File: config.mk
export PLATFORM = asap7
export DESIGN_NAME = jpeg_mcu_scheduler
export DESIGN_NICKNAME = d
export VERILOG_FILES = /design/src/rtl/jpeg_pkg.sv /design/src/rtl/jpeg_mcu_layout.sv /design/src/rtl/jpeg_mcu_scheduler.sv
export SDC_FILE = /design/constraint.sdc
export NUM_CORES = 1
export LEC_CHECK = 0
export ABC_AREA = 1
export BUFFER_PORTS_ARGS = -buffer_cell BUFx2_ASAP7_75t_R
export CAP_MARGIN = 20
export CORE_MARGIN = 2
export CORE_UTILIZATION = 59
export CORNER = BC
export DETAILED_ROUTE_END_ITERATION = 8
export PLACE_DENSITY = 0.87
export SYNTH_ARGS = -nofsm -noshare
export SYNTH_HDL_FRONTEND = slang
export SYNTH_SLANG_ARGS = --single-unit
File: constraint.sdc
# times in ps, capacitances in fF
create_clock -name clk -period 590 [get_ports clk]
set_input_delay 118 -clock clk [delete_from_list [all_inputs] [get_ports clk]]
set_output_delay 118 -clock clk [all_outputs]
set_load 1 [all_outputs]
File: src/rtl/jpeg_pkg.sv
// Shared definitions for the JPEG MCU scheduler: format codes, component
// ids, Huffman table-class codes, scheduler state encoding and the number
// of 8x8 blocks that make up one MCU for each sampling format.
package jpeg_pkg;

  localparam logic [1:0] FMT_GRAY = 2'd0;
  localparam logic [1:0] FMT_444  = 2'd1;
  localparam logic [1:0] FMT_422  = 2'd2;
  localparam logic [1:0] FMT_420  = 2'd3;

  localparam logic [1:0] COMP_Y  = 2'd0;
  localparam logic [1:0] COMP_CB = 2'd1;
  localparam logic [1:0] COMP_CR = 2'd2;

  localparam logic CLASS_DC = 1'b0;
  localparam logic CLASS_AC = 1'b1;

  localparam logic TBL_LUMA   = 1'b0;
  localparam logic TBL_CHROMA = 1'b1;

  typedef enum logic [1:0] {
    ST_IDLE     = 2'd0,
    ST_RUN      = 2'd1,
    ST_RST_WAIT = 2'd2,
    ST_DONE     = 2'd3
  } state_t;

  function automatic logic [2:0] blocks_per_mcu(input logic [1:0] fmt);
    logic [2:0] n;
    case (fmt)
      FMT_GRAY: n = 3'd1;
      FMT_444:  n = 3'd3;
      FMT_422:  n = 3'd4;
      FMT_420:  n = 3'd6;
      default:  n = 3'd1;
    endcase
    return n;
  endfunction

endpackage

File: src/rtl/jpeg_mcu_layout.sv
// Combinational MCU layout table: maps (format, block position) to the
// colour component, the Huffman table id and a last-block-of-MCU flag.
module jpeg_mcu_layout
  import jpeg_pkg::*;
(
  input  logic [1:0] i_format,
  input  logic [2:0] i_blk,
  output logic [1:0] o_comp_id,
  output logic       o_tbl_id,
  output logic       o_last_blk
);

  // Luma blocks come first in every MCU, followed by one Cb and one Cr block.
  always_comb begin
    o_comp_id = COMP_Y;
    case (i_format)
      FMT_444: begin
        if (i_blk == 3'd1) o_comp_id = COMP_CB;
        else if (i_blk == 3'd2) o_comp_id = COMP_CR;
      end
      FMT_422: begin
        if (i_blk == 3'd2) o_comp_id = COMP_CB;
        else if (i_blk == 3'd3) o_comp_id = COMP_CR;
      end
      FMT_420: begin
        if (i_blk == 3'd4) o_comp_id = COMP_CB;
        else if (i_blk == 3'd5) o_comp_id = COMP_CR;
      end
      default: o_comp_id = COMP_Y;
    endcase
  end

  assign o_tbl_id   = (o_comp_id == COMP_Y) ? TBL_LUMA : TBL_CHROMA;
  assign o_last_blk = (i_blk == (blocks_per_mcu(i_format) - 3'd1));

endmodule

File: src/rtl/jpeg_mcu_scheduler.sv
// JPEG MCU scheduler: walks the blocks of each MCU, selects DC/AC Huffman
// tables, counts MCUs per frame and, when JPEG_RESTART_EN is defined,
// pauses for RSTn markers every cfg_rst_interval MCUs.
module jpeg_mcu_scheduler
  import jpeg_pkg::*;
#(
  parameter int MCU_W = 16
) (
  input  logic             clk,
  input  logic             rst_n,
  input  logic             start,
  input  logic             abort,
  input  logic [1:0]       cfg_format,
  input  logic [MCU_W-1:0] cfg_mcu_total,
  input  logic [MCU_W-1:0] cfg_rst_interval,
  input  logic             coeff_valid,
  input  logic [5:0]       coeff_index,
  input  logic             block_done,
  input  logic             rst_marker_done,
  output logic             dec_enable,
  output logic [1:0]       comp_id,
  output logic [2:0]       blk_in_mcu,
  output logic [1:0]       huff_tbl_sel,
  output logic             dc_reset,
  output logic             mcu_done,
  output logic             frame_done,
  output logic             restart_req,
  output logic             busy,
  output logic [MCU_W-1:0] mcu_count
);

  localparam logic [MCU_W-1:0] ONE = {{(MCU_W-1){1'b0}}, 1'b1};

  state_t           r_state;
  state_t           w_state_next;
  logic [1:0]       r_format;
  logic [MCU_W-1:0] r_total;
  logic [2:0]       r_blk;
  logic             r_class;
  logic [MCU_W-1:0] r_mcu_count;
  logic             r_dc_reset;
  logic             r_mcu_done;
  logic [1:0]       w_comp_id;
  logic             w_tbl_id;
  logic             w_last_blk;
  logic [MCU_W-1:0] w_count_inc;
  logic             w_frame_end;

  jpeg_mcu_layout u_layout (
    .i_format   (r_format),
    .i_blk      (r_blk),
    .o_comp_id  (w_comp_id),
    .o_tbl_id   (w_tbl_id),
    .o_last_blk (w_last_blk)
  );

  assign w_count_inc = r_mcu_count + ONE;
  assign w_frame_end = (w_count_inc == r_total);

`ifdef JPEG_RESTART_EN
  logic [MCU_W-1:0] r_interval;
  logic [MCU_W-1:0] r_intv_count;
  logic [MCU_W-1:0] w_intv_inc;
  logic             w_intv_end;

  assign w_intv_inc = r_intv_count + ONE;
  assign w_intv_end = (r_interval != '0) && (w_intv_inc == r_interval);
`else
  logic w_unused;
  assign w_unused = ^{cfg_rst_interval, rst_marker_done};
`endif

  // State register; abort is folded into the next-state logic.
  always_ff @(posedge clk or negedge rst_n) begin
    if (!rst_n) r_state <= ST_IDLE;
    else        r_state <= w_state_next;
  end

  // Next-state: the final MCU of a frame always wins over a restart pause.
  always_comb begin
    w_state_next = r_state;
    if (abort) begin
      w_state_next = ST_IDLE;
    end else begin
      case (r_state)
        ST_IDLE: if (start) w_state_next = ST_RUN;
        ST_RUN: begin
          if (block_done && w_last_blk) begin
            if (w_frame_end) w_state_next = ST_DONE;
`ifdef JPEG_RESTART_EN
            else if (w_intv_end) w_state_next = ST_RST_WAIT;
`endif
          end
        end
`ifdef JPEG_RESTART_EN
        ST_RST_WAIT: if (rst_marker_done) w_state_next = ST_RUN;
`endif
        ST_DONE: w_state_next = ST_IDLE;
        default: w_state_next = ST_IDLE;
      endcase
    end
  end

  // Config latch, block/MCU counters, table class and one-cycle pulses.
  always_ff @(posedge clk or negedge rst_n) begin
    if (!rst_n) begin
      r_format    <= FMT_GRAY;
      r_total     <= '0;
      r_blk       <= '0;
      r_class     <= CLASS_DC;
      r_mcu_count <= '0;
      r_dc_reset  <= 1'b0;
      r_mcu_done  <= 1'b0;
`ifdef JPEG_RESTART_EN
      r_interval   <= '0;
      r_intv_count <= '0;
`endif
    end else if (abort) begin
      r_format    <= FMT_GRAY;
      r_total     <= '0;
      r_blk       <= '0;
      r_class     <= CLASS_DC;
      r_mcu_count <= '0;
      r_dc_reset  <= 1'b0;
      r_mcu_done  <= 1'b0;
`ifdef JPEG_RESTART_EN
      r_interval   <= '0;
      r_intv_count <= '0;
`endif
    end else begin
      r_dc_reset <= 1'b0;
      r_mcu_done <= 1'b0;
      case (r_state)
        ST_IDLE: begin
          if (start) begin
            r_format    <= cfg_format;
            r_total     <= (cfg_mcu_total == '0) ? ONE : cfg_mcu_total;
            r_blk       <= '0;
            r_class     <= CLASS_DC;
            r_mcu_count <= '0;
            r_dc_reset  <= 1'b1;
`ifdef JPEG_RESTART_EN
            r_interval   <= cfg_rst_interval;
            r_intv_count <= '0;
`endif
          end
        end
        ST_RUN: begin
          if (block_done) begin
            r_class <= CLASS_DC;
            if (w_last_blk) begin
              r_blk       <= '0;
              r_mcu_count <= w_count_inc;
              r_mcu_done  <= 1'b1;
`ifdef JPEG_RESTART_EN
              r_intv_count <= w_intv_inc;
`endif
            end else begin
              r_blk <= r_blk + 3'd1;
            end
          end else if (coeff_valid && (coeff_index == 6'd0)) begin
            r_class <= CLASS_AC;
          end
        end
`ifdef JPEG_RESTART_EN
        ST_RST_WAIT: begin
          if (rst_marker_done) begin
            r_dc_reset   <= 1'b1;
            r_intv_count <= '0;
          end
        end
`endif
        default: ;
      endcase
    end
  end

  assign dec_enable   = (r_state == ST_RUN);
  assign busy         = (r_state != ST_IDLE);
  assign frame_done   = (r_state == ST_DONE);
`ifdef JPEG_RESTART_EN
  assign restart_req  = (r_state == ST_RST_WAIT);
`else
  assign restart_req  = 1'b0;
`endif
  assign comp_id      = w_comp_id;
  assign blk_in_mcu   = r_blk;
  assign huff_tbl_sel = {r_class, w_tbl_id};
  assign dc_reset     = r_dc_reset;
  assign mcu_done     = r_mcu_done;
  assign mcu_count    = r_mcu_count;

endmodule
==> results.md, run 1 <==
- Status: finished, final reports clean
- Post-route cell area: 49.1 µm²
- Clock buffer depth: 2
- Ant diodes: 0
- Max Cap Viol: 0
- DP HPWL: 669 µm
- Iteration-0 DRC Markers: 74
- Seq. cell area: 15.9 µm²
- Critical path class: reg -> out
- Vias per cell: 6.47
- Die area: ~150 µm²
- Port Buf Inserts: 57
- Core box area: 67.4 µm²
- Setup TNS Final: 0 ps
- CTS sink count: 42
- Starting Density: 0.620
- Placer Congestion: 0.564
- Dominant synthesized flop cell: DFFASRHQNx1
- Dpl cell area: about 48 µm²
- Resize count post-CTS: 0
- Worst reg2reg setup slack: 326 ps
- DRT M2 WL: 314 µm
- Final Hold Viols: 0
- Largest net degree at the start of global routing: between 40 and 50
- Post-route clock period utilization: 0.557
- Post-route clock skew: 5.43 ps
- Asr flop ratio synth: 1.00
- DRC violations left: 0
- Grt ovf: 0
- Final setup vio count: 0
- Synth unique cells: 35
- Footprint of the multi-input gates: 21.9 µm²
- Hold_ws: 41.9 ps
- Ys Warns: 1
- Most common cell in the synthesized netlist: INVx1
- Yosys top cell area share: 0.381
- Later-pin clock latency in the skew report: 42 ps
- Hold-fix buffers, CTS: 0
- Num rows: 30
- Detailed-route via count: between 2000 and 3000
- CP startpoint: blk_in_mcu[2]
- WP data required: 472 ps
- Synth cell count leaders: 61 x INVx1, 42 x DFFASRHQNx1, 33 x NOR2x1
- Top area cells in the synthesized netlist: DFFASRHQNx1 38%, AO22x1 7.2%, NOR2x1 6.9%, INVx1 6.4%, NAND2x1 5.2%
- CP max FO: 6
- Critical path launch point type: flip-flop
- Top-level port count: 76
- GRT Total Usage: 0.0657
- HP Class: reg -> reg
- Reg clk slew, reported paths: around 29 ps
- F_max: between 3 and 4 GHz
- Nets: 449
- Cell Pwr Density: 3480 nW/µm²
- RSZ-0062 raised after global routing: false
- Post-synth top area cell: DFFASRHQNx1
- Slew HR: 0.568
- Setup bufs post-CTS: 0
- Total CTS buffers: 5
- Area grow syn2layout: 17.5%
- Wirelength per Cell: approximately 1.8 µm
- TritonCTS clock tree: done
- Max IR drop VDD: 1.02 mV
- WL M4: 110 µm
- CTS Root Cell: BUFx2
- Leak: between 20 and 25 nW
- FILL cells: 367
- #FFs+latches synth: 42
- Pins Over Slew Limit: 0
- WL final: 831 µm
- Synth Instances: 310
- Worst Setup EP: huff_tbl_sel[0]
- Register area share after synthesis: 0.381
- Crit path capture type: output port
- Die X: about 12 µm
- R2R cell count: 9
- CTS HTree Levels: 2
- Period minus WS final: ~330 ps
- Die span in y: 12.4 µm
- Worst reg2reg path startpoint: mcu_count[0]
- Synth Cell Area: between 40 and 50 µm²
- Drt pass-1 iters: 3
- Util after Layout: 0.729
- Slew @ Worst Pin: 138 ps
- Detailed-routed wire length on M3: roughly 380 µm
- Vias in the first global route: 2714
- First-pass GRT wire length: 1.32 mm
- Synthesized area per cell: between 0.1 and 0.15 µm²
- RR Endpoint: r_state[1]
- Routed Antenna Nets: 0
- Worst EP arrival: 211 ps
- Share of layout cells above drive strength 1: 0.243
worst min path at each step:
stage,from,end,slack (ps),cells after the start
6_report,r_total[0],r_total[0],42,1
3_3_place_gp,r_total[0],r_total[0],41,1
5_1_grt,r_total[0],r_total[0],42,1
2_1_floorplan,r_total[0],r_total[0],39,1
3_5_place_dp,r_total[0],r_total[0],41,1
4_1_cts,r_total[0],r_total[0],41,1
worst max-delay path: stages (launching register included):
cell,delay [ps]
DFFASRHQNx1,62
INVx1,15
NAND2x1,17
INVx1,10
AND3x1,13
OR3x1,22
OR2x2,17
BUFx2,13
report_power, final:
| part | total (W) | switching [W] | leakage (nW) | internal, W |
|---|---|---|---|---|
| sequential | 0.0000738 | 0.00000515 | 4.31 | 0.0000687 |
| combinational | 0.0000393 | 0.0000227 | 18.2 | 0.0000166 |
| clock | 0.0000578 | 0.0000368 | 0.468 | 0.0000211 |
| total | 0.000171 | 0.0000646 | 23.0 | 0.000106 |
sequential cells by signal (all words and copies together), names as in the netlist:
signal / flops
mcu_done: 1
dc_reset: 1
r_state: 2
mcu_count: 16
blk_in_mcu: 3
r_total: 16
r_class: 1
r_format: 2
metal layers:
| metal | part of all wire | track usage | vias to the layer above |
|---|---|---|---|
| M6 | 0 | 0 | 0 |
| M2 | 0.38 | 0.153 | 1629 |
| M7 | 0 | 0 | - |
| M4 | 0.13 | 0.0215 | 27 |
| M3 | 0.46 | 0.127 | 191 |
| M5 | 0.030 | 0.0196 | 0 |
| M1 | - | - | 1150 |
layout make-up:
type,count,area share
tap,60,0.0356
multi-input combinational,190,0.446
inverter,63,0.0567
clock buffer,6,0.0110
timing repair buffer,57,0.0846
clock inverter,2,0.00297
sequential,42,0.324
tie,43,0.0383
placed cells by master, fill, tap and decap left out:
| master | count |
|---|---|
| BUFx2 | 62 |
| INVx1 | 61 |
| DFFASRHQNx1 | 42 |
| TIEHIx1 | 42 |
| NOR2x1 | 33 |
| NAND2x1 | 25 |
| AO22x1 | 23 |
| OAI21x1 | 15 |
| NAND3x1 | 13 |
| AOI21x1 | 12 |
| XOR2x2 | 10 |
| AO32x1 | 9 |
| AND2x2 | 7 |
| AND3x1 | 6 |
| NOR3x1 | 6 |
| NOR2x2 | 4 |
| AO21x1 | 4 |
| OR2x2 | 3 |
| NAND2x2 | 3 |
| OR4x1 | 3 |
| INVx2 | 2 |
| AND4x1 | 2 |
| OR5x1 | 2 |
| OA21x2 | 2 |
| INVx3 | 2 |
| OR3x1 | 1 |
| AND5x1 | 1 |
| AO221x1 | 1 |
| NAND3x2 | 1 |
| AOI211x1 | 1 |
| XOR2x1 | 1 |
| OAI22x1 | 1 |
| OA211x2 | 1 |
| TIELOx1 | 1 |
| BUFx8 | 1 |
logic make-up after synthesis:
family | synth area share
AOI/OAI and AO/OA | 0.200
xor gates and xnor gates | 0.0426
buffers and inverters | 0.0921
DFF | 0.381
other | 0.00209
and+or+nand+nor | 0.282
stage by stage:
stage               worst slack [ps]  std cells  power, W
floorplan                        317        351  0.000105
global placement                 306        455  0.000114
detailed placement               306        455  0.000115
CTS                              261        463  0.000172
global route                     253        463  0.000176
finish                           261        463  0.000171
Power figures use the tool's default switching activity.
==> inputs of run 2 (changes only) <==
--- a/config.mk
+++ b/config.mk
@@ -9,10 +9,10 @@
 export BUFFER_PORTS_ARGS = -buffer_cell BUFx2_ASAP7_75t_R
 export CAP_MARGIN = 20
 export CORE_MARGIN = 2
-export CORE_UTILIZATION = 59
+export CORE_UTILIZATION = 55
 export CORNER = BC
 export DETAILED_ROUTE_END_ITERATION = 8
-export PLACE_DENSITY = 0.87
+export PLACE_DENSITY = 0.82
 export SYNTH_ARGS = -nofsm -noshare
 export SYNTH_HDL_FRONTEND = slang
 export SYNTH_SLANG_ARGS = --single-unit
==> constraint.sdc (replaced) <==
# times in ps, capacitances in fF
create_clock -name clk -period 330 [get_ports clk]
set_input_delay 66 -clock clk [delete_from_list [all_inputs] [get_ports clk]]
set_output_delay 66 -clock clk [all_outputs]
set_load 1 [all_outputs]
==> results.md, run 2 (synthesis results as in run 1) <==
- Psw: 0.000109 W
- CTS Root Cell: BUFx2
- Dpl cell area: 48.5 µm²
- Sw Ratio: 0.376
- Vias in the first global route: 2721
- Area grow syn2layout: 17.2%
- Die X: around 13 µm
- Starting Density: 0.578
- Reg power frac: 0.455
- HP Class: in -> reg
- Detailed-route via count: 2986
- RR Endpoint: r_state[1]
- Post-route clock period utilization: 0.831
- RSZ-0062 raised after global routing: false
- Resize count post-CTS: 0
- GRT Total Usage: 0.0632
- Routed Antenna Nets: 0
- Final setup vio count: 0
- Post-route clock skew: around 4.3 ps
- CP max FO: 6
- Cell Pwr Density: ~6000 nW/µm²
- First-pass GRT wire length: roughly 1.4 mm
- Die area: 162 µm²
- Core box area: 72.3 µm²
- F_max: between 3 and 4 GHz
- Crit path capture type: output port
- Critical path launch point type: flip-flop
- TritonCTS clock tree: done
- Clock buffer depth: 2
- Worst reg2reg path startpoint: mcu_count[0]
- CP startpoint: blk_in_mcu[2]
- Util after Layout: 0.677
- Worst Setup EP: huff_tbl_sel[0]
- Worst reg2reg setup slack: approximately 64 ps
- DP HPWL: 691 µm
- Hold_ws: 35.9 ps
- Final setup margin: 55.7 ps
- Period minus WS final: 274 ps
- Die span in y: roughly 13 µm
- Setup TNS Final: 0 ps
- Cell count along the critical path: 7
- Most common cell after layout, fill and taps aside: BUFx2
- Reg clk slew, reported paths: between 20 and 30 ps
- Largest net degree at the start of global routing: 43
- Final Hold Viols: 0
- Combinational cell fraction of total power: 0.243
- Share of layout cells above drive strength 1: 0.241
- Iteration-0 DRC Markers: 73
- CTS sink count: 42
- CP cell instances: INVx1 -> NAND2x1 -> INVx1 -> AND3x1 -> OR3x1 -> OR2x2 -> BUFx2
- Slew HR: 0.574
- Top-level port count: 76
- Hold-fix buffers, CTS: 0
- Critical-path top delay cell: DFFASRHQNx1
- Port Buf Inserts: 57
- Pins Over Slew Limit: 0
- Later-pin clock latency in the skew report: around 40 ps
- Most frequent CP cell: INVx1
- Post-route cell area: 49.0 µm²
- Status: finished, final reports clean
- Vias per cell: 6.44
- CTS HTree Levels: 2
- Max IR drop VDD: ~1.8 mV
- Setup WS pre-CTS: 71.3 ps
- Total CTS buffers: 5
- Wirelength per Cell: roughly 1.8 µm
- Drt pass-1 iters: 3
- Worst EP arrival: 208 ps
- Commonest cells after routing, fill and taps aside: 64 x BUFx2, 61 x INVx1, 42 x DFFASRHQNx1, 42 x TIEHIx1, 33 x NOR2x1
- Max Cap Viol: 0
- Num rows: 31
- Placer Congestion: 0.564
- Grt ovf: 0
- Critical Path Max Stage Delay: 62 ps
- WP data required: 264 ps
- Ant diodes: 0
- R2R cell count: 9
- Critical path class: reg -> out
- Nets: 449
- Clock share of power: 0.302
- DRC violations left: 0
- Leak: 22.9 nW
- Setup bufs post-CTS: 0
- Buf/Inv on CP: 3
- Family with the most delay on the worst path: simple AND/OR/NAND/NOR gates
- WL final: 855 µm
- Slew @ Worst Pin: about 140 ps
- Pint: about 0.00018 W
-- run 2: changes by cell type in the layout (fill, tap and decap cells not counted), sizes merged --
cell	delta
INV	-2
BUF	+1
-- run 2: through the flow --
stage                     power (W)  cells
after global placement     0.000205    457
after detailed placement   0.000206    457
after global routing       0.000300    464
final                      0.000290    464
after floorplan            0.000188    351
after CTS                  0.000290    464
-- run 2: routing by layer --
layer  up-vias  track usage  wire length (µm)
M7           -            0                 0
M6           0            0                 0
M5           0       0.0159                24
M4          25       0.0204                89
M3         190        0.123               396
M2        1622        0.149               344
M1        1149            -                 -
-- run 2: final cells by class --
| class | instances | area (µm²) |
|---|---|---|
| Sequential cell | 42 | 15.9 |
| Tie cell | 43 | 1.88 |
| Timing Repair Buffer | 57 | 4.16 |
| Multi-Input combinational cell | 190 | 21.9 |
| Fill cell | 412 | 23.3 |
| Clock buffer | 7 | 0.510 |
| Inverter | 63 | 2.78 |
| Tap cell | 62 | 1.81 |
-- run 2: power by group through the flow --
stage | registers, W | logic (W) | clock network [W]
global placement | 0.000136 | 0.0000691 | 0
finish | 0.000132 | 0.0000704 | 0.0000874
floorplan | 0.000131 | 0.0000575 | 0
global route | 0.000133 | 0.0000741 | 0.0000928
detailed placement | 0.000136 | 0.0000701 | 0
CTS | 0.000132 | 0.0000703 | 0.0000873
-- run 2: worst register-to-register path, stage delays in order (launching register included) --
cell,delay (ps)
DFFASRHQNx1,71
NOR2x2,37
NAND2x2,28
NOR2x2,21
NAND2x2,21
NOR2x2,17
NOR2x1,15
XOR2x1,19
NAND3x1,11
NOR3x1,13
-- run 2: worst min-delay path by stage --
stage	start	to	slack, ps	depth (start not counted)
floorplan	r_total[0]	r_total[0]	39	1
global placement	r_total[0]	r_total[0]	41	1
detailed placement	r_total[0]	r_total[0]	41	1
CTS	cfg_format[0]	r_format[0]	36	2
global route	cfg_format[0]	r_format[0]	34	2
finish	cfg_format[0]	r_format[0]	36	2
==> inputs of run 3 (changes only) <==
--- a/config.mk
+++ b/config.mk
@@ -5,7 +5,7 @@
 export SDC_FILE = /design/constraint.sdc
 export NUM_CORES = 1
 export LEC_CHECK = 0
-export ABC_AREA = 1
+export ABC_AREA = 0
 export BUFFER_PORTS_ARGS = -buffer_cell BUFx2_ASAP7_75t_R
 export CAP_MARGIN = 20
 export CORE_MARGIN = 2
==> constraint.sdc (replaced) <==
# times in ps, capacitances in fF
create_clock -name clk -period 270 [get_ports clk]
set_input_delay 54 -clock clk [delete_from_list [all_inputs] [get_ports clk]]
set_output_delay 54 -clock clk [all_outputs]
set_load 1 [all_outputs]
==> results.md, run 3 <==
- HP Class: in -> reg
- Top-level port count: 76
- Ys Warns: 1
- F_max: ~3.8 GHz
- Most common cell after layout, fill and taps aside: BUFx2
- First-pass GRT wire length: 1.32 mm
- Post-route clock period utilization: 0.969
- Post-synth top area cell: DFFASRHQNx1
- Hold-fix buffers, CTS: 0
- Synth Instances: 285
- Status: finished, final reports clean
- Yosys top cell area share: 0.399
- Reg clk slew, reported paths: between 20 and 30 ps
- Grt ovf: 0
- DP HPWL: 663 µm
- GRT Total Usage: 0.0654
- Pins Over Slew Limit: 0
- Iteration-0 DRC Markers: 62
- CTS HTree Levels: 2
- Critical path launch point type: flip-flop
- Clock buffer depth: 2
- DRT M2 WL: 316 µm
- Setup TNS Final: 0 ps
- Detailed-route via count: 2970
- Max IR drop VDD: approximately 3.5 mV
- Die span in y: 12.5 µm
- Drt pass-1 iters: 4
- Share of layout cells above drive strength 1: 0.379
- Register area share after synthesis: 0.399
- Critical path class: reg -> out
- Ant diodes: 0
- Detailed-routed wire length on M3: 422 µm
- CTS Root Cell: BUFx2
- Synth cell count leaders: 48 x INVx1, 42 x DFFASRHQNx1, 24 x XNOR2x2
- Most common cell in the synthesized netlist: INVx1
- Slew @ Worst Pin: around 140 ps
- Max Cap Viol: 0
- Die X: 12.5 µm
- Area grow syn2layout: 20.3%
- Vias per cell: 6.67
- Top area cells in the synthesized netlist: DFFASRHQNx1 40%, XNOR2x2 9.6%, AO22x1 5.9%, INVx1 5.3%, OA21x2 3.6%
- Wirelength per Cell: 1.93 µm
- Nets: 431
- #FFs+latches synth: 42
- Routed Antenna Nets: 0
- TritonCTS clock tree: done
- Crit path capture type: output port
- Hold_ws: 23.2 ps
- DRC violations left: 0
- Later-pin clock latency in the skew report: ~41 ps
- Placer Congestion: 0.574
- Core box area: 68.2 µm²
- WL M4: 93 µm
- WP data required: 216 ps
- Num rows: 30
- Resize count post-CTS: 0
- Final setup vio count: 0
- Vias in the first global route: roughly 2700
- Largest net degree at the start of global routing: 43
- Period minus WS final: 262 ps
- Worst EP arrival: 208 ps
- Post-route clock skew: 4.27 ps
- RSZ-0062 raised after global routing: false
- Port Buf Inserts: 57
- CP max FO: 8
- Final Hold Viols: 0
- Synth Cell Area: around 40 µm²
- Synthesized area per cell: approximately 0.14 µm²
- Dominant synthesized flop cell: DFFASRHQNx1
- Slew HR: 0.558
- Cell Pwr Density: slightly below 10000 nW/µm²
- Synth unique cells: 38
- Die area: 157 µm²
- Commonest cells after routing, fill and taps aside: 63 x BUFx2, 48 x INVx1, 42 x DFFASRHQNx1, 42 x TIEHIx1, 24 x XNOR2x2
- Total CTS buffers: 5
- Final Total Pwr: 0.000473 W
- CTS sink count: 42
- Starting Density: 0.585
- Asr flop ratio synth: 1.00
- Leak: 25.2 nW
- WL final: 859 µm
==> run 3: repair_timing <==
action / 4_1_cts / 5_1_grt
endpoints found under the hold margin: 0 / 0
cloned: 0 / 0
setup buffers: 3 / 3
endpoints found under the setup margin: 2 / 1
==> run 3: area by class of cell <==
cell class	instances	area (µm²)
clock buffers	8	0.846
flip-flops and latches	42	15.9
tie cells	43	1.88
multi-input cells	169	19.8
repair buffers	75	5.73
fillers	386	20.2
inverters	48	2.10
well taps	60	1.75
==> run 3: power breakdown <==
group	switching, W	leakage [nW]	internal, W
logic	0.0000738	20.2	0.0000756
registers	0.0000134	4.33	0.000162
clock network	0.0000767	0.641	0.0000716
==> run 3: layer usage <==
| layer | up-vias | share of wire | GRT usage |
|---|---|---|---|
| M5 | 0 | 0.033 | 0.0183 |
| M2 | 1641 | 0.37 | 0.144 |
| M7 | - | 0 | 0 |
| M3 | 180 | 0.49 | 0.134 |
| M1 | 1116 | - | - |
| M4 | 33 | 0.11 | 0.0210 |
| M6 | 0 | 0 | 0 |
==> run 3: final timing paths <==
kind,end,from,slack (ps),depth (start not counted)
setup / recovery,huff_tbl_sel[0],blk_in_mcu[0],8,6
hold / removal,r_format[0],cfg_format[0],23,2
setup reg to reg,r_state[1],mcu_count[4],12,6
hold reg to reg,r_class,r_class,40,1
max in group asynchronous,r_format[1],rst_n,204,1
min in group asynchronous,mcu_count[12],rst_n,36,1
==> run 3: worst max-delay path, cell delays in order, from the launching register on <==
cell         delay [ps]
DFFASRHQNx1          47
INVx1                22
OR5x1                42
NAND2x1              13
AO21x1               14
OR2x2                14
BUFx2                13
==> run 3: cells by family after synthesis <==
logic type | count (synthesis) | share of synthesized area
flops | 42 | 0.399
xor+xnor | 28 | 0.113
simple gates | 71 | 0.181
compound gates | 69 | 0.199
buf+inv | 72 | 0.103
other cells | 2 | 0.00219
fa+ha+maj | 1 | 0.00329
==> run 3: through the flow <==
stage / util / area, µm² / worst slack, ps / instances
after CTS: 0.700 / 47.8 / 1.20 / 442
after floorplan: - / 41.7 / 2.14 / 326
after detailed placement: 0.684 / 46.7 / 18.4 / 431
after global routing: 0.704 / 48.0 / 2.00 / 445
after global placement: 0.684 / 46.7 / 20.1 / 431
final: 0.704 / 48.0 / 8.35 / 445
